==> config.mk <==
export PLATFORM = ihp-sg13g2
export DESIGN_NAME = quadrature_counter
export DESIGN_NICKNAME = d
export VERILOG_FILES = /design/src/rtl/quad_pkg.sv /design/src/rtl/quad_debounce.sv /design/src/rtl/quadrature_counter.sv
export SDC_FILE = /design/constraint.sdc
export NUM_CORES = 1
export LEC_CHECK = 0
export BUFFER_PORTS_ARGS = -buffer_cell sg13g2_buf_2
export CORE_AREA = 22 22 151 154
export DETAILED_ROUTE_END_ITERATION = 12
export DIE_AREA = 0 0 173 176
export GPL_TIMING_DRIVEN = 0
export HOLD_SLACK_MARGIN = 0.05
export PLACE_DENSITY_LB_ADDON = 0.05
export SLEW_MARGIN = 20
export SYNTH_ARGS = -nofsm -noshare
export SYNTH_HDL_FRONTEND = slang
export SYNTH_SLANG_ARGS = --single-unit
==> constraint.sdc <==
create_clock -name clk -period 1.6 [get_ports clk]
set_input_delay 0.08 -clock clk [delete_from_list [all_inputs] [get_ports clk]]
set_output_delay 0.08 -clock clk [all_outputs]
set_load 0.005 [all_outputs]
==> src/rtl/quad_pkg.sv <==
// Shared types, defaults and the quadrature direction decoder.
package quad_pkg;

  typedef logic [1:0] ab_t;

  typedef enum logic [1:0] {
    DIR_NONE = 2'd0,
    DIR_UP   = 2'd1,
    DIR_DOWN = 2'd2,
    DIR_ERR  = 2'd3
  } dir_t;

  localparam int DEF_FILTER_CYCLES     = 5000;
  localparam int DEF_COUNTS_PER_DETENT = 4;
  localparam int DEF_ACCEL_THRESHOLD   = 2500000;
  localparam int DEF_ACCEL_STEP        = 10;

  // Forward Gray order is 00 -> 01 -> 11 -> 10 -> 00; both bits changing is illegal.
  function automatic dir_t quad_dir(ab_t prev_ab, ab_t cur_ab);
    dir_t d;
    d = DIR_NONE;
    if (prev_ab != cur_ab) begin
      if ((prev_ab ^ cur_ab) == 2'b11) begin
        d = DIR_ERR;
      end else begin
        case ({prev_ab, cur_ab})
          4'b00_01, 4'b01_11, 4'b11_10, 4'b10_00: d = DIR_UP;
          default:                                d = DIR_DOWN;
        endcase
      end
    end
    return d;
  endfunction

endpackage

==> src/rtl/quad_debounce.sv <==
// One encoder phase: 2-FF synchroniser followed by a stability filter.
// The filtered level only follows the synchronised level after it has
// differed for FILTER_CYCLES consecutive cycles.
module quad_debounce
  import quad_pkg::*;
#(
  parameter int FILTER_CYCLES = DEF_FILTER_CYCLES
) (
  input  logic clk,
  input  logic rst,
  input  logic pin,
  output logic filt,
  output logic cnt_zero
);

  localparam int CW = (FILTER_CYCLES < 2) ? 1 : $clog2(FILTER_CYCLES);
  localparam logic [CW-1:0] CNT_LAST = CW'(FILTER_CYCLES - 1);

  logic          sync1_q, sync1_d;
  logic          sync2_q, sync2_d;
  logic          filt_q, filt_d;
  logic [CW-1:0] cnt_q, cnt_d;

  // Synchroniser shift and stability counter / filtered level update
  always_comb begin
    sync1_d = pin;
    sync2_d = sync1_q;
    filt_d  = filt_q;
    cnt_d   = '0;
    if (sync2_q != filt_q) begin
      if (cnt_q == CNT_LAST) begin
        filt_d = sync2_q;
      end else begin
        cnt_d = cnt_q + 1'b1;
      end
    end
  end

  // State registers
  always_ff @(posedge clk) begin
    if (rst) begin
      sync1_q <= 1'b0;
      sync2_q <= 1'b0;
      filt_q  <= 1'b0;
      cnt_q   <= '0;
    end else begin
      sync1_q <= sync1_d;
      sync2_q <= sync2_d;
      filt_q  <= filt_d;
      cnt_q   <= cnt_d;
    end
  end

  assign filt     = filt_q;
  assign cnt_zero = (cnt_q == '0);

endmodule

==> src/rtl/quadrature_counter.sv <==
// Debounced 4x quadrature decoder producing a signed 32-bit detent
// position with a stb/ack handshake and a saturating error counter.
// Optional build macro QUAD_ACCEL_EN: detents arriving faster than
// ACCEL_THRESHOLD cycles apart step the position by ACCEL_STEP.
module quadrature_counter
  import quad_pkg::*;
#(
  parameter int FILTER_CYCLES     = DEF_FILTER_CYCLES,
  parameter int COUNTS_PER_DETENT = DEF_COUNTS_PER_DETENT,
  parameter int ACCEL_THRESHOLD   = DEF_ACCEL_THRESHOLD,
  parameter int ACCEL_STEP        = DEF_ACCEL_STEP
) (
  input  logic        clk,
  input  logic        rst,
  input  logic        quad_a,
  input  logic        quad_b,
  output logic [31:0] position_out,
  output logic        position_out_stb,
  input  logic        position_out_ack,
  output logic [7:0]  error_count
);

  localparam logic signed [4:0] UP_LAST = 5'(COUNTS_PER_DETENT - 1);
  localparam logic signed [4:0] DN_LAST = 5'(1 - COUNTS_PER_DETENT);

  logic              filt_a, filt_b, zero_a, zero_b;
  ab_t               cur_ab;
  dir_t              dir;
  ab_t               prev_ab_q, prev_ab_d;
  logic              primed_q, primed_d;
  logic signed [4:0] sub_q, sub_d;
  logic [31:0]       pos_q, pos_d;
  logic              stb_q, stb_d;
  logic [7:0]        err_q, err_d;
  logic              step_up, step_dn;
  logic [31:0]       step_mag;

  quad_debounce #(.FILTER_CYCLES(FILTER_CYCLES)) u_deb_a (
    .clk(clk), .rst(rst), .pin(quad_a), .filt(filt_a), .cnt_zero(zero_a)
  );

  quad_debounce #(.FILTER_CYCLES(FILTER_CYCLES)) u_deb_b (
    .clk(clk), .rst(rst), .pin(quad_b), .filt(filt_b), .cnt_zero(zero_b)
  );

  assign cur_ab = {filt_a, filt_b};

  // Priming, direction decode, sub-detent accumulation and error counting
  always_comb begin
    prev_ab_d = prev_ab_q;
    primed_d  = primed_q;
    sub_d     = sub_q;
    err_d     = err_q;
    step_up   = 1'b0;
    step_dn   = 1'b0;
    dir       = quad_dir(prev_ab_q, cur_ab);
    if (!primed_q) begin
      // Wait for both filters to be idle so prev_ab starts from a settled pair.
      if (zero_a && zero_b) begin
        prev_ab_d = cur_ab;
        primed_d  = 1'b1;
      end
    end else begin
      prev_ab_d = cur_ab;
      case (dir)
        DIR_UP: begin
          if (sub_q == UP_LAST) begin
            sub_d   = '0;
            step_up = 1'b1;
          end else begin
            sub_d = sub_q + 5'sd1;
          end
        end
        DIR_DOWN: begin
          if (sub_q == DN_LAST) begin
            sub_d   = '0;
            step_dn = 1'b1;
          end else begin
            sub_d = sub_q - 5'sd1;
          end
        end
        DIR_ERR: begin
          if (err_q != 8'hFF) err_d = err_q + 8'd1;
        end
        default: ;
      endcase
    end
  end

`ifdef QUAD_ACCEL_EN
  localparam int IW = $clog2(ACCEL_THRESHOLD + 1);
  localparam logic [IW-1:0] IVL_SAT = IW'(ACCEL_THRESHOLD);

  logic [IW-1:0] ivl_q, ivl_d;

  // Cycles since the previous detent, saturating; picks the step size
  always_comb begin
    ivl_d = ivl_q;
    if (step_up || step_dn) begin
      ivl_d = '0;
    end else if (ivl_q != IVL_SAT) begin
      ivl_d = ivl_q + 1'b1;
    end
    step_mag = (ivl_q < IVL_SAT) ? 32'(ACCEL_STEP) : 32'd1;
  end

  // Interval register; starts saturated so the first detent is never accelerated
  always_ff @(posedge clk) begin
    if (rst) ivl_q <= IVL_SAT;
    else     ivl_q <= ivl_d;
  end
`else
  logic unused_accel;
  assign unused_accel = ^{ACCEL_THRESHOLD, ACCEL_STEP};
  assign step_mag     = 32'd1;
`endif

  // Position update (wrapping) and pending-change handshake
  always_comb begin
    pos_d = pos_q;
    if (step_up)      pos_d = pos_q + step_mag;
    else if (step_dn) pos_d = pos_q - step_mag;
    stb_d = step_up | step_dn | (stb_q & ~position_out_ack);
  end

  // State registers
  always_ff @(posedge clk) begin
    if (rst) begin
      prev_ab_q <= 2'b00;
      primed_q  <= 1'b0;
      sub_q     <= '0;
      pos_q     <= '0;
      stb_q     <= 1'b0;
      err_q     <= '0;
    end else begin
      prev_ab_q <= prev_ab_d;
      primed_q  <= primed_d;
      sub_q     <= sub_d;
      pos_q     <= pos_d;
      stb_q     <= stb_d;
      err_q     <= err_d;
    end
  end

  assign position_out     = pos_q;
  assign position_out_stb = stb_q;
  assign error_count      = err_q;

endmodule

==> ihp-sg13g2_excerpts/config.mk <==
# Some lines of ihp-sg13g2/config.mk
# The design's config.mk overrides what is set with ?=.
export DONT_USE_CELLS += \
sg13g2_lgcp_1 \
sg13g2_sighold \
sg13g2_slgcp_1 \
sg13g2_dfrbp_2
export IO_PLACER_V ?= Metal2
export IO_PLACER_H ?= Metal3
export MIN_ROUTING_LAYER    ?= Metal2
export MAX_ROUTING_LAYER    ?= Metal5
==> ihp-sg13g2_excerpts/tech.lef <==
# Some lines of ihp-sg13g2/lef/sg13g2_tech.lef
LAYER Metal1
  TYPE ROUTING ;
  DIRECTION HORIZONTAL ;
  PITCH 0.42 ;
  WIDTH 0.16 ;
END Metal1
LAYER Metal2
  TYPE ROUTING ;
  DIRECTION VERTICAL ;
  PITCH 0.48 ;
  WIDTH 0.20 ;
END Metal2
LAYER Metal3
  TYPE ROUTING ;
  DIRECTION HORIZONTAL ;
  PITCH 0.42 ;
  WIDTH 0.20 ;
END Metal3
LAYER Metal4
  TYPE ROUTING ;
  DIRECTION VERTICAL ;
  PITCH 0.48 ;
  WIDTH 0.20 ;
END Metal4
LAYER Metal5
  TYPE ROUTING ;
  DIRECTION HORIZONTAL ;
  PITCH 0.42 ;
  WIDTH 0.20 ;
END Metal5
# Some lines of ihp-sg13g2/lef/sg13g2_stdcell.lef
SITE CoreSite
  CLASS CORE ;
  SIZE 0.48 BY 3.78 ;
END CoreSite
==> ihp-sg13g2_excerpts/setRC.tcl <==
# Some lines of ihp-sg13g2/setRC.tcl
# kohm/um and pF/um, for estimates until the routed wires are extracted.
set_layer_rc -layer Metal2 -resistance 2.53519E-03 -capacitance 1.69121E-04
set_layer_rc -layer Metal3 -resistance 1.54329E-03 -capacitance 1.82832E-04
set_layer_rc -layer Metal4 -resistance 6.31424E-04 -capacitance 1.66454E-04
set_layer_rc -layer Metal5 -resistance 6.84051E-04 -capacitance 8.57431E-05
set_wire_rc -signal -resistance 2.07259E-03 -capacitance 1.73072E-04
set_wire_rc -clock -resistance 2.48603E-03 -capacitance 1.44812E-04
==> ihp-sg13g2_excerpts/cells.lib <==
/* Excerpt of the cell library that the flow read, with its values unchanged. Cells: for some kinds
   of gate, the type with the most total area after synthesis of run 1. Some cells of the worst
   setup path after synthesis of run 1 are included. Delay tables are given for some arcs of that
   path. The other tables are samples, cut to their first index points. Other cells, attributes and
   tables are omitted. */
/* ihp-sg13g2/lib/sg13g2_stdcell_typ_1p20V_25C.lib */
library (sg13g2_stdcell_typ_1p20V_25C) {
  delay_model : table_lookup;
  capacitive_load_unit (1,pf);
  leakage_power_unit : "1pW";
  time_unit : "1ns";
  voltage_unit : "1V";
  nom_temperature : 25;
  nom_voltage : 1.2;
  operating_conditions (sg13g2_stdcell_typ_1p20V_25C) {
    process : 1;
    temperature : 25;
    voltage : 1.2;
  }
  power_lut_template (POWER_7x7ds1) {
    variable_1 : input_transition_time;
    variable_2 : total_output_net_capacitance;
  }
  lu_table_template (TIMING_DELAY_7x7ds1) {
    variable_1 : input_net_transition;
    variable_2 : total_output_net_capacitance;
  }
  power_lut_template (passive_POWER_7x1ds1) {
    variable_1 : input_transition_time;
  }
  cell (sg13g2_dfrbpq_1) {
    area : 48.9888;
    cell_leakage_power : 510.516;
    pin (Q) {
      direction : "output";
      function : "IQ";
      timing () {
        related_pin : "CLK";
        timing_sense : non_unate;
        timing_type : rising_edge;
        cell_rise (TIMING_DELAY_7x7ds1) {
          index_1 ("0.0186, 0.0966, 0.174, 0.3294, 0.6408, 1.263, 2.5074");
          index_2 ("0.001, 0.0234, 0.039, 0.0648, 0.108, 0.18, 0.3");
          values ( \
            "0.156312, 0.221556, 0.264872, 0.336742, 0.456284, 0.655461, 0.98727", \
            "0.193883, 0.259702, 0.303134, 0.374646, 0.494267, 0.693571, 1.02603", \
            "0.219552, 0.28525, 0.328671, 0.400172, 0.519756, 0.718981, 1.05283", \
            "0.258003, 0.323679, 0.367198, 0.438686, 0.558207, 0.75734, 1.0894", \
            "0.313349, 0.378983, 0.422406, 0.494019, 0.613563, 0.812697, 1.14462", \
            "0.389671, 0.455303, 0.498808, 0.570266, 0.689911, 0.889149, 1.22102", \
            "0.492522, 0.55849, 0.601935, 0.673454, 0.793027, 0.992345, 1.32417" \
          );
        }
      }
    }
    pin (CLK) {
      direction : "input";
      capacitance : 0.00276968;
      rise_capacitance : 0.00296935;
      fall_capacitance : 0.00253673;
      internal_power () {
        rise_power (passive_POWER_7x1ds1) {
          index_1 ("0.0186, 0.0966, 0.174");
          values ( \
            "0.0110468, 0.0106605, 0.0106869" \
          );
        }
      }
    }
    pin (D) {
      direction : "input";
      capacitance : 0.00141962;
      rise_capacitance : 0.00140953;
      fall_capacitance : 0.00142972;
    }
    pin (RESET_B) {
      direction : "input";
      capacitance : 0.00508666;
      rise_capacitance : 0.00509659;
      fall_capacitance : 0.00507838;
    }
    ff (IQ,IQN) {
      clear : "RESET_B'";
      clocked_on : "CLK";
      next_state : "D";
    }
  }
  cell (sg13g2_mux2_1) {
    area : 18.144;
    cell_leakage_power : 246.339;
    pin (X) {
      direction : "output";
      function : "(!S*A0)+(S*A1)";
    }
    pin (A0) {
      direction : "input";
      capacitance : 0.00278055;
      rise_capacitance : 0.00282301;
      fall_capacitance : 0.00273808;
    }
    pin (A1) {
      direction : "input";
      capacitance : 0.00288461;
      rise_capacitance : 0.0029269;
      fall_capacitance : 0.00284232;
    }
    pin (S) {
      direction : "input";
      capacitance : 0.00505031;
      rise_capacitance : 0.00509659;
      fall_capacitance : 0.00500403;
    }
  }
  cell (sg13g2_nand4_1) {
    area : 10.8864;
    pin (Y) {
      direction : "output";
      function : "!(A*B*C*D)";
      timing () {
        related_pin : "B";
        timing_sense : negative_unate;
        timing_type : combinational;
        cell_fall (TIMING_DELAY_7x7ds1) {
          index_1 ("0.0186, 0.0966, 0.174, 0.3294, 0.6408, 1.263, 2.5074");
          index_2 ("0.001, 0.0234, 0.039, 0.0648, 0.108, 0.18, 0.3");
          values ( \
            "0.0712232, 0.249198, 0.371532, 0.573904, 0.912287, 1.4768, 2.41725", \
            "0.0971045, 0.281225, 0.404159, 0.607289, 0.945852, 1.51009, 2.45048", \
            "0.115536, 0.311595, 0.435433, 0.638403, 0.97753, 1.54208, 2.48256", \
            "0.142168, 0.366828, 0.495835, 0.701153, 1.0408, 1.60588, 2.54714", \
            "0.179651, 0.458491, 0.602686, 0.821321, 1.16821, 1.73442, 2.67545", \
            "0.235331, 0.597597, 0.774187, 1.02576, 1.4034, 1.98936, 2.93715", \
            "0.322433, 0.80121, 1.02814, 1.34115, 1.78887, 2.44142, 3.4374" \
          );
        }
      }
    }
    pin (A) {
      direction : "input";
      capacitance : 0.00287103;
      rise_capacitance : 0.00290247;
      fall_capacitance : 0.00283958;
    }
    pin (B) {
      direction : "input";
      capacitance : 0.00301034;
      rise_capacitance : 0.00310698;
      fall_capacitance : 0.00291369;
    }
    pin (C) {
      direction : "input";
      capacitance : 0.00302907;
      rise_capacitance : 0.00313842;
      fall_capacitance : 0.00291972;
    }
    pin (D) {
      direction : "input";
      capacitance : 0.00299934;
      rise_capacitance : 0.00312127;
      fall_capacitance : 0.00287742;
    }
  }
  cell (sg13g2_nor2_1) {
    area : 7.2576;
    cell_leakage_power : 82.9235;
    pin (Y) {
      direction : "output";
      function : "!(A+B)";
      internal_power () {
        related_pin : "B";
        rise_power (POWER_7x7ds1) {
          index_1 ("0.0186, 0.0966, 0.174");
          index_2 ("0.001, 0.0234, 0.039");
          values ( \
            "0.00214703, 0.00254861, 0.00255102", \
            "0.00206685, 0.00230515, 0.00233929", \
            "0.00221496, 0.00228389, 0.00230219" \
          );
        }
      }
    }
    pin (A) {
      direction : "input";
      capacitance : 0.00304068;
      rise_capacitance : 0.00301218;
      fall_capacitance : 0.00306918;
    }
    pin (B) {
      direction : "input";
      capacitance : 0.00291906;
      rise_capacitance : 0.00299277;
      fall_capacitance : 0.00284534;
    }
  }
}
# ---- Word-level counts from Yosys, hierarchy flattened
# Cells that the tools add are included.
dict set report classes {
  add_sub_neg 7
  n_eq_ne 16
  mux 18
  n_bitwise 7
  n_reduce_logical 13
}
# cell n
set op_table {}
lappend op_table {{32-bit two-way mux} 2}
lappend op_table {{32-bit by 1-bit adder with 32-bit output, second input constant} 1}
lappend op_table {{32-bit by 1-bit subtractor with 32-bit output, second input constant} 1}
lappend op_table {{13-bit by 1-bit adder with 13-bit output, second input constant} 2}
lappend op_table {{13-bit == test, second input constant} 2}
lappend op_table {{13-bit zero test} 2}
lappend op_table {{5-bit by 3-bit == test with 1-bit output, second input constant} 2}
lappend op_table {{2-bit two-way mux} 5}
lappend op_table {{5-bit two-way mux} 2}
lappend op_table {{5-bit one-hot mux with 2 select lines} 1}
lappend op_table {{8-bit by 1-bit adder with 8-bit output, second input constant} 1}
lappend op_table {{4-bit == test, second input constant} 2}
lappend op_table {{1-bit two-way mux} 8}
lappend op_table {{8-bit inequality test, second input constant} 1}
lappend op_table {{2-bit == test, second input constant} 3}
lappend op_table {{2-bit AND reduction} 3}
lappend op_table {{2-bit nonzero test} 3}
lappend op_table {{3-bit OR reduction} 2}
lappend op_table {{5-bit by 2-bit adder with 5-bit output, second input constant} 1}
lappend op_table {{5-bit by 2-bit subtractor with 5-bit output, second input constant} 1}
lappend op_table {{4-bit by 1-bit == test with 1-bit output, second input constant} 1}
lappend op_table {{4-bit by 3-bit == test with 1-bit output, second input constant} 1}
lappend op_table {{4-bit OR reduction} 1}
lappend op_table {{1-bit NOT} 3}
lappend op_table {{other kinds (8)} 10}
dict set report totals {
  register_bits 81
  input_bits 5
  out_inout_bits 41
  wordCells 75
}

# ---- Depth between registers and ports, before layout
# Gate-level depths: netlist of run 1.
dict set report depth {
  depth_word 10
  depth_mapped 9
  ltp_nobuf 6
}

# ---- Cells and area by module
# A second synthesis of run 1 with hierarchy kept.
dict set report hier_totals {
  cells_unflattened 661
  area_unflattened_um2 9840.6
}
# module n_inst cells_each area_each_um2 seq_area_each_um2
set by_module_without_submodules {}
lappend by_module_without_submodules {quadrature_counter 1 511 7010.1 2400.5}
lappend by_module_without_submodules {quad_debounce 2 75 1415.2 783.8}

# ---- Least setup slack after synthesis of run 1
# No wires, ideal clock.
dict set report synth_timing {
  path_kind {reg2reg}
  startpoint {register pos_q[12] (netlist: position_out[12])}
  endpoint {register pos_q[23] (netlist: position_out[23])}
  setup_time_ns 0.118
  t_arrival_ns 1.353
  required_time_ns 1.482
  setup_slack_ns 0.129
  stages_incl_launch_ff 9
  path_buffers 2
  period_less_slack_ns 1.471
  cell_sequence {dfrbpq_1 > buf_8 > nand4_1 > nor4_2 > nand3_1 > a22oi_1 > buf_2 > mux2_1 > mux2_1}
}
dict set report synth_via {
  elab_chain_cells 3
  word_cells_on_any_way 4
  classes_between {add/sub: 2; mux: 2}
}
# item line_no
set synth_rtl {}
lappend synth_rtl {{start, declared} quadrature_counter.sv:32} ;# logic [31:0] pos_q, pos_d;
lappend synth_rtl {{start signal, assigned} quadrature_counter.sv:139} ;# pos_q <= pos_d;
lappend synth_rtl {{32-bit by 1-bit subtractor with 32-bit output} quadrature_counter.sv:122} ;# else if (step_dn) pos_d = pos_q - step_mag;
lappend synth_rtl {{32-bit two-way mux} quadrature_counter.sv:122}
lappend synth_rtl {{32-bit two-way mux *} quadrature_counter.sv:121} ;# if (step_up) pos_d = pos_q + step_mag;
# Mark *: on every way between the ends. The rest lies on a longest branch, timed or not. The select of a mux whose other input is x is not followed.
# A chain may end at the register's enable or synchronous reset.

# ---- Worst setup path after layout of run 1
dict set report layout_timing {
  startpoint {register pos_q[10] (netlist: position_out[10])}
  endpoint {register pos_q[23] (netlist: position_out[23])}
}
# Same word-level chain as after synthesis.

# ---- Use of the excerpt's cells after synthesis of run 1
# cell_type n total_area_um2
set synth_cell_usage {}
lappend synth_cell_usage {dfrbpq_1 81 3968.1}
lappend synth_cell_usage {nor2_1 83 602.4}
lappend synth_cell_usage {mux2_1 27 489.9}
lappend synth_cell_usage {nand4_1 26 283.0}
lappend synth_cell_usage {{types not in the excerpt (31)} 380 3880.5}
lappend synth_cell_usage {total 597 9224.0}

# ---- Worst setup path after synthesis of run 1, arc by arc
# No wires, ideal clock.
dict set report synth_path_start {
  path_kind {reg2reg}
  launch_clock_arrival_ns 0.0000
}
# cell_type arc edge_in_out input_transition_ns load_cap_pF arc_delay_ns out_arrival_ns
set synth_arcs {}
lappend synth_arcs {dfrbpq_1 {CLK -> Q} {rise -> rise} 0.0000 0.0137 0.1843 0.1843}
lappend synth_arcs {buf_8 {A -> X} {rise -> rise} 0.0659 0.0233 0.0876 0.2719}
lappend synth_arcs {nand4_1 {B -> Y} {rise -> fall} 0.0273 0.0116 0.1583 0.4302}
lappend synth_arcs {nor4_2 {C -> Y} {fall -> rise} 0.1640 0.0174 0.2310 0.6613}
lappend synth_arcs {nand3_1 {C -> Y} {rise -> fall} 0.2152 0.0116 0.1801 0.8414}
lappend synth_arcs {a22oi_1 {A2 -> Y} {fall -> rise} 0.1323 0.0027 0.1104 0.9518}
lappend synth_arcs {buf_2 {A -> X} {rise -> rise} 0.0706 0.0188 0.1085 1.0603}
lappend synth_arcs {mux2_1 {S -> X} {rise -> fall} 0.0511 0.0050 0.1643 1.2246}
lappend synth_arcs {mux2_1 {S -> X} {fall -> rise} 0.0456 0.0014 0.1284 1.3530}
dict set report synth_path_end {
  t_arrival_ns 1.3530
  required_time_ns 1.4819
  setup_slack_ns 0.1288
}

==> results.json, run 1 <==
{
  "status": "complete, but fails checks",
  "violations": "max-fanout violations",
  "synthFlopType": "dfrbpq_1",
  "yosys.area.top_type": "dfrbpq_1",
  "fin_crit_sh_pct": 97.77,
  "cp_max_fo": 8,
  "clock_sinks": 81,
  "clockBufferDepth": 2,
  "required_ns": 1.82,
  "nFillCells": 799,
  "post-dp-hpwl_microns": 13840,
  "initial_core_util_pct": 55.79,
  "rsz0062_at_grt": "true",
  "drt-total-wl_microns": 19090,
  "wl_per_cell_microns": 23.22,
  "slew_headroom_pct": 88.62,
  "cts_tree": "done",
  "taps": 0,
  "p_leak_nw": 374.5,
  "finalSetupViolations": 0,
  "grt_pass1_wl_microns": 28740,
  "drv_fanout": 1,
  "synth-seq-cells": 81,
  "crit_type": "register to register",
  "first_iter_violations": 302,
  "nNetsFinal": 814,
  "cts_buffers": 17,
  "syn_inst": 597,
  "antenna_found_initial": 0,
  "post-synth-top-area-fraction_pct": 43.02,
  "final_area_sq_mm": 0.01154,
  "ys_warn_count": 1,
  "layout_setup_ws_ns": 0.03573,
  "drc": 0,
  "maxSlewViolCount": 0,
  "io_buffer_count": 44,
  "grt.total_usage_pct": 8.114,
  "crit_path_end_kind": "register",
  "fin_crit_ns": 1.564,
  "syn_to_final_growth_pct": 25.06,
  "htree_levels": 4,
  "die_h_microns": 176,
  "synth.avg_cell_area_sq_um": 15.45,
  "grt_max_degree": 17,
  "yosysUniqueCellTypes": 35,
  "io-pin-count": 46,
  "clock_latency_ns": 0.34,
  "worstPathCellList": "buf_1 > buf_2 > inv_1 > nor4_2 > nand3_1 > a22oi_1 > buf_2 > mux2_1 > mux2_1",
  "die_x_microns": 173,
  "design.die.area_sq_mm": 0.03045,
  "netlist_area_sq_mm": 0.009224,
  "worst_slew_pin_slew_ns": 0.2854,
  "ir_drop_mv": 5.935,
  "yosysMostFrequentCell": "nor2_1",
  "gp_congestion": 0.5019,
  "rows": 34,
  "synthTopCellsByArea": "dfrbpq_1, nor2_1, mux2_1",
  "ys_top_cells_by_count": "nor2_1, dfrbpq_1, nand2_1, buf_1, xor2_1",
  "vias": 4876,
  "viasPerCell": 5.932,
  "grt_pass1_vias": 4584,
  "placed_cell_area_sq_mm": 0.01036,
  "grt-ovfl-total": 0,
  "cpPeakStageDelay_ns": 0.20,
  "antenna_left": 0,
  "final-hold-violation-count": 0,
  "start_kind": "register",
  "path_clk_slew_ns": 0.04,
  "fp.coreArea_sq_mm": 0.01653,
  "hold_path.class": "primary input to register",
  "cp_slowest_cell": "dfrbpq_1",
  "drive_gt1_share_pct": 15.09,
  "powerDensity_mw_per_mm2": 364.0,
  "critPathArrivalTime_ns": 1.78,
  "ys_seq_area_share_pct": 43.02,
  "insertedDiodeCount": 0,
  "dp_slack_ns": -0.3283,
  "fmax_ghz": 0.6393,
  "cap_viol_max_count": 0,
  "clock-root-buffer": "buf_4",
  "firstDrtPassIters": 5,
  "fin_skew_ns": 0.006305
}
-- worst max-delay path: cells and delay by family, from the launching register on --
kind | cells | cell delay [ns]
AO/OA/AOI/OAI | 1 | 0.11
buffers and inverters | 4 | 0.46
flip-flops | 1 | 0.20
multiplexers | 2 | 0.31
AND/OR/NAND/NOR | 2 | 0.36
-- kinds of logic (layout without fill, tap and decap cells) --
group / Yosys count / count (layout) / synth area share [%]
AOI/OAI and AO/OA: 61 / 61 / 6.486
xor gates and xnor gates: 53 / 53 / 8.340
buffers and inverters: 64 / 209 / 5.468
DFF: 81 / 81 / 43.02
muxes: 27 / 27 / 5.311
other: 1 / 81 / 0.07868
and+or+nand+nor: 310 / 310 / 31.30
-- timing repair --
action,4_1_cts,5_1_grt
pin swaps,13,24
gates resized for setup,27,26
endpoints found under the setup margin,32,36
hold buffers,4,0
setup buffers,15,34
endpoints found under the hold margin,5,0
cloned,0,0
-- area by class of cell --
cell class	instances	area [sq um]	share of cell area [%]
inverters	14	76.20	0.6606
plain buffers	44	413.7	3.586
clock inverters	15	81.65	0.7078
flip-flops and latches	81	3977	34.48
repair buffers	119	1139	9.877
clock buffers	17	391.9	3.397
tie cells	81	587.9	5.096
multi-input cells	451	4868	42.20
-- per-layer routing --
metal	wire [microns]	up-vias	global-route usage, %
Metal3	7576	220	11.95
Metal2	10170	2178	21.41
Metal1	-	2476	-
Metal4	1317	2	0.3604
Metal5	21	-	0
-- flip-flops by register name, summed over array words and instances, names as in the netlist, 2 cells and up --
name           flops
position_out      32
u_deb_a.cnt_q     13
u_deb_b.cnt_q     13
error_count        8
sub_q              5
prev_ab_q          2
-- path summary, 6_finish.rpt --
check,start,to,slack (ns),depth (start not counted)
setup reg to reg,position_out[10]$_SDFFE_PP0P_,position_out[23]$_SDFFE_PP0P_,0.04,9
hold / removal,quad_b,u_deb_b.sync1_q$_SDFF_PP0_,0.27,3
setup / recovery,position_out[10]$_SDFFE_PP0P_,position_out[23]$_SDFFE_PP0P_,0.04,9
hold reg to reg,u_deb_a.sync1_q$_SDFF_PP0_,u_deb_a.sync2_q$_SDFF_PP0_,0.28,1
-- stage by stage --
stage	TNS, ns	utilization, %	total power, W	hold WS (ns)	instances
after floorplan	0	-	0.002826	0.1701	677
final	0	69.78	0.004199	0.2706	822
after CTS	-0.01819	67.49	0.004227	0.2575	793
after global routing	-0.1040	69.78	0.004329	0.2375	822
after global placement	-0.9114	61.72	0.002846	0.2359	721
after detailed placement	-5.154	62.69	0.002853	0.2372	743
-- power by group --
| group | switching, W | internal [W] |
|---|---|---|
| sequential | 0.00000468 | 0.00274 |
| combinational | 0.0000604 | 0.0000243 |
| clock | 0.000584 | 0.000782 |
| total | 0.000649 | 0.00355 |
-- layout by cell type (no fill, tap or decap), types with 27 or more instances in the layout --
master | Yosys | final
inv_1 | 14 | 29
tiehi | 1 | 81
buf_2 | 14 | 62
nand2_1 | 35 | 33
xor2_1 | 30 | 30
buf_1 | 33 | 79
dfrbpq_1 | 81 | 76
nor2_1 | 83 | 81
mux2_1 | 27 | 27
Power figures use the tool's default switching activity.
==> inputs of run 2 (changes only) <==
PLACE_DENSITY = 0.79   (was default)
PLACE_DENSITY_LB_ADDON = default   (was 0.05)
==> results.json, run 2 (synthesis gave the netlist of run 1 again) <==
{
  "status": "complete, but fails checks",
  "violations": "max-fanout violations",
  "cp_max_fo": 8,
  "fin_crit_sh_pct": 97.61,
  "hold_path_depth": 3,
  "cts_tree": "done",
  "grt-ovfl-total": 0,
  "post-dp-hpwl_microns": 14050,
  "holdWs_ns": 0.2588,
  "final_util_pct": 68.84,
  "viasPerCell": 6.086,
  "nFillCells": 802,
  "clock-root-buffer": "buf_4",
  "worstHoldStart": "quad_b",
  "wl_per_cell_microns": 24.25,
  "first_iter_violations": 369,
  "grt_pass1_vias": 4673,
  "cap_viol_max_count": 0,
  "final-hold-violation-count": 0,
  "rsz0062_at_grt": "true",
  "powerDensity_mw_per_mm2": 369.1,
  "drc": 0,
  "drt-total-wl_microns": 19520,
  "design.die.area_sq_mm": 0.03045,
  "ff2ff_setup_slack_ns": 0.04,
  "p_leak_nw": 383.8,
  "fin_skew_ns": 0.005362,
  "finalSetupViolations": 0,
  "final_area_sq_mm": 0.01138,
  "io_buffer_count": 44,
  "ir_drop_mv": 5.580,
  "crit_type": "register to register",
  "die_h_microns": 176,
  "maxSlewViolCount": 0,
  "drive_gt1_share_pct": 15.65,
  "total_power_w": 0.004201,
  "insertedDiodeCount": 0,
  "grt.total_usage_pct": 8.618,
  "slew_headroom_pct": 84.66,
  "antenna_found_initial": 0,
  "clock_latency_ns": 0.35,
  "crit_path_end_kind": "register",
  "placed_cell_area_sq_mm": 0.01036,
  "hold_path.class": "primary input to register",
  "drv_fanout": 1,
  "clock_sinks": 81,
  "layout_common_cells": "nor2_1, tiehi, dfrbpq_1",
  "initial_core_util_pct": 55.79,
  "fmax_ghz": 0.6403,
  "taps": 0,
  "start_kind": "register",
  "required_ns": 1.83,
  "vias": 4899,
  "nNetsFinal": 797,
  "largest_reg_flops": 32,
  "grt_max_degree": 17,
  "io-pin-count": 46,
  "worst_slew_pin_slew_ns": 0.3846,
  "gp_congestion": 0.5075,
  "fin_crit_ns": 1.562,
  "grt_pass1_wl_microns": 30360,
  "timing.rr.end": "position_out[28]$_SDFFE_PP0P_",
  "cts_buffers": 17,
  "antenna_left": 0,
  "critPathArrivalTime_ns": 1.79,
  "die_x_microns": 173,
  "holdPathEnd": "u_deb_b.sync1_q$_SDFF_PP0_",
  "r2r_start": "u_deb_b.filt$_SDFFE_PP0P_",
  "path_clk_slew_ns": 0.04,
  "rr_worst_depth": 9,
  "clockBufferDepth": 2,
  "rows": 34,
  "syn_to_final_growth_pct": 23.39,
  "firstDrtPassIters": 5,
  "fp.coreArea_sq_mm": 0.01653,
  "htree_levels": 4
}
==> run 2: cell count changes in the layout (fill, tap and decap cells not counted), sizes merged <==
cell and delta:
buf -17
==> run 2: layer usage <==
| layer | track usage, % | vias to the layer above | routed length [microns] |
|---|---|---|---|
| Metal3 | 12.38 | 280 | 7714 |
| Metal2 | 23.24 | 2176 | 10280 |
| Metal1 | - | 2437 | - |
| Metal5 | 0 | - | 42 |
| Metal4 | 0.3003 | 6 | 1483 |
==> run 2: where the power goes <==
part	internal, W	switching [W]
registers	0.00274	0.00000461
logic	0.0000248	0.0000618
clock network	0.000784	0.000583
==> run 2: layout make-up <==
| class | count | area, sq um | area share (%) |
|---|---|---|---|
| multi-input cells | 451 | 4881 | 42.88 |
| flip-flops and latches | 81 | 3974 | 34.91 |
| repair buffers | 103 | 1003 | 8.816 |
| tie cells | 81 | 587.9 | 5.165 |
| clock buffers | 17 | 391.9 | 3.443 |
| plain buffers | 43 | 386.5 | 3.396 |
| clock inverters | 15 | 81.65 | 0.7174 |
| inverters | 14 | 76.20 | 0.6695 |
==> run 2: worst max path at each step <==
stage                                        startpoint                       endpoint  cells after the start
after floorplan           position_out[12]$_SDFFE_PP0P_  position_out[23]$_SDFFE_PP0P_                      8
after global placement    position_out[14]$_SDFFE_PP0P_  position_out[23]$_SDFFE_PP0P_                      7
after detailed placement          sub_q[2]$_SDFFE_PP0P_  position_out[28]$_SDFFE_PP0P_                     11
final                         u_deb_b.filt$_SDFFE_PP0P_  position_out[28]$_SDFFE_PP0P_                      9
after CTS                 position_out[11]$_SDFFE_PP0P_  position_out[23]$_SDFFE_PP0P_                      8
after global routing              sub_q[1]$_SDFFE_PP0P_  position_out[31]$_SDFFE_PP0P_                     10
==> run 2: what timing repair did <==
item,CTS,global route
endpoints found under the setup margin,27,31
gates cloned,0,0
hold endpoints to repair,4,0
resized for setup,22,26
setup buffers,17,16
hold buffers,4,0
pin swaps,12,20
==> run 2: per-stage QoR <==
step                      instances  setup WS (ns)  setup TNS [ns]
final                           805        0.03831               0
after detailed placement        743        -0.3070          -4.189
after floorplan                 677         0.1288               0
after global routing            805       -0.02986        -0.08297
after global placement          721       -0.06344         -0.3579
after CTS                       795       0.003314               0
==> run 2: critical path, cell delays in order, from the launching register on <==
cell and delay, ns:
dfrbpq_1 0.18, buf_4 0.11, xor2_1 0.15, or4_1 0.28
buf_8 0.11, buf_2 0.09, buf_4 0.12, nor4_2 0.12
a22oi_1 0.13, mux2_1 0.15
==> inputs of run 3 (changes only) <==
BUFFER_PORTS_ARGS = default   (was -buffer_cell sg13g2_buf_2)
DONT_BUFFER_PORTS = 1   (was default)
PLACE_DENSITY = 0.76   (was 0.79)
==> results.json, run 3 (synthesis gave the netlist of run 1 again) <==
{
  "ir_drop_mv": 4.558,
  "grt_pass1_vias": 4471,
  "largest_reg_flops": 32,
  "die_x_microns": 173,
  "drive_gt1_share_pct": 10.27,
  "taps": 0,
  "start_kind": "register",
  "p_int_w": 0.003546,
  "cts_tree": "done",
  "cap_viol_max_count": 0,
  "firstDrtPassIters": 5,
  "design.die.area_sq_mm": 0.03045,
  "rows": 34,
  "gp_congestion": 0.4961,
  "critPathArrivalTime_ns": 1.83,
  "fp.coreArea_sq_mm": 0.01653,
  "final-hold-violation-count": 0,
  "holdWs_ns": 0.07871,
  "nNetsFinal": 771,
  "clock-root-buffer": "buf_4",
  "die_h_microns": 176,
  "p_clk_share_pct": 32.4,
  "fin_crit_ns": 1.616,
  "r2r_start": "u_deb_a.filt$_SDFFE_PP0P_",
  "grt_max_degree": 17,
  "layout_setup_ws_ns": -0.01625,
  "antenna_left": 0,
  "slew_headroom_pct": 84.12,
  "rsz0062_at_grt": "true",
  "total_power_w": 0.004184,
  "grt_pass1_wl_microns": 28640,
  "p_sw_w": 0.0006369,
  "p_leak_nw": 400.2,
  "viasPerCell": 6.267,
  "swShare_pct": 15.22,
  "initial_core_util_pct": 55.79,
  "worst_slew_pin_slew_ns": 0.3981,
  "fin_tns_setup_ns": -0.01625,
  "required_ns": 1.81,
  "grt.total_usage_pct": 8.121,
  "hold_path.class": "primary input to register",
  "fin_crit_sh_pct": 101.0,
  "first_iter_violations": 454,
  "maxSlewViolCount": 0,
  "fin_skew_ns": 0.01399,
  "fmax_ghz": 0.6187,
  "io-pin-count": 46,
  "layout_commonest_cell": "buf_1",
  "crit_path_end_kind": "register",
  "drc": 0,
  "worstHoldStart": "rst",
  "powerDensity_mw_per_mm2": 375.7,
  "clock_latency_ns": 0.34,
  "drt-total-wl_microns": 19600,
  "cts_buffers": 17,
  "violations": "max-fanout violations, negative setup slack",
  "wl_per_cell_microns": 25.16,
  "cp_max_fo": 8,
  "grt-ovfl-total": 0,
  "antenna_found_initial": 0,
  "path_clk_slew_ns": 0.04,
  "combPwrFrac_pct": 1.9,
  "insertedDiodeCount": 0,
  "finalSetupViolations": 1,
  "status": "complete, but fails checks",
  "htree_levels": 4,
  "drv_fanout": 1,
  "syn_to_final_growth_pct": 20.73,
  "layout_common_cells": "buf_1, tiehi, nor2_1",
  "clock_sinks": 81,
  "clockBufferDepth": 2,
  "io_buffer_count": 0,
  "crit_type": "register to register",
  "post-dp-hpwl_microns": 13830,
  "sequentialPowerShare_pct": 65.7,
  "vias": 4882,
  "startpoint": "u_deb_a.filt$_SDFFE_PP0P_"
}
==> run 3: cell types whose count changed in the layout (fill, tap and decap cells not counted), moves of 2 or more <==
cell   before  now
buf_1      63   82
buf_2      63   20
buf_4      10    6
buf_8      23   25
==> run 3: area by class of cell <==
type / count / area (sq um)
buffer: 46 / 442.7
clock buffer: 17 / 391.9
clock inverter: 15 / 81.65
fill: 802 / 5396
inverter: 14 / 76.20
multi-input combinational: 451 / 4872
sequential: 81 / 3972
tie: 81 / 587.9
timing repair buffer: 74 / 713.1
==> run 3: power groups by stage <==
stage | Sequential (W) | Clock [W] | Combinational (W)
global route | 0.00274 | 0.00147 | 0.0000921
floorplan | 0.00277 | 0 | 0.0000517
CTS | 0.00274 | 0.00138 | 0.0000792
finish | 0.00275 | 0.00135 | 0.0000815
global placement | 0.00278 | 0 | 0.0000655
detailed placement | 0.00278 | 0 | 0.0000742
==> run 3: timing repair <==
item | in CTS | in global routing
endpoints found under the hold margin | 3 | 0
endpoints found under the setup margin | 29 | 27
hold buffers | 3 | 0
setup buffers | 16 | 33
pin swaps | 12 | 25
gates resized for setup | 22 | 30
==> run 3: per-stage QoR <==
step,utilization (%),instances,setup slack [ns],instance area [sq um]
final,67.36,779,-0.01625,11140
after global routing,67.36,779,-0.06021,11140
after CTS,64.84,749,-0.02695,10720
after detailed placement,60.27,699,-0.3868,9965
after global placement,59.31,677,-0.09996,9805
after floorplan,-,677,0.1288,9805
==> run 3: layer usage <==
metal,GRT usage [%],wire [microns],up-vias
Metal5,0,67,-
Metal4,0.9459,1786,14
Metal3,11.60,7706,297
Metal2,21.32,10040,2172
Metal1,-,-,2399
==> run 3: worst paths after layout <==
kind                                                 endpoint  slack [ns]  cells past startpoint
worst max-delay path            position_out[28]$_SDFFE_PP0P_       -0.02                     10
worst min-delay path            position_out[20]$_SDFFE_PP0P_        0.08                      3
worst max register to register  position_out[28]$_SDFFE_PP0P_       -0.02                     10
worst min register to register     u_deb_a.sync2_q$_SDFF_PP0_        0.26                      1
==> run 3: critical path, stage by stage, from the launching register on <==
cell and delay, ns:
dfrbpq_1 0.18, buf_2 0.11, xnor2_1 0.16, buf_2 0.13, nand2_2 0.11, nor2_2 0.15, buf_2 0.12, buf_4 0.12
and4_1 0.17, a22oi_1 0.09, mux2_1 0.16
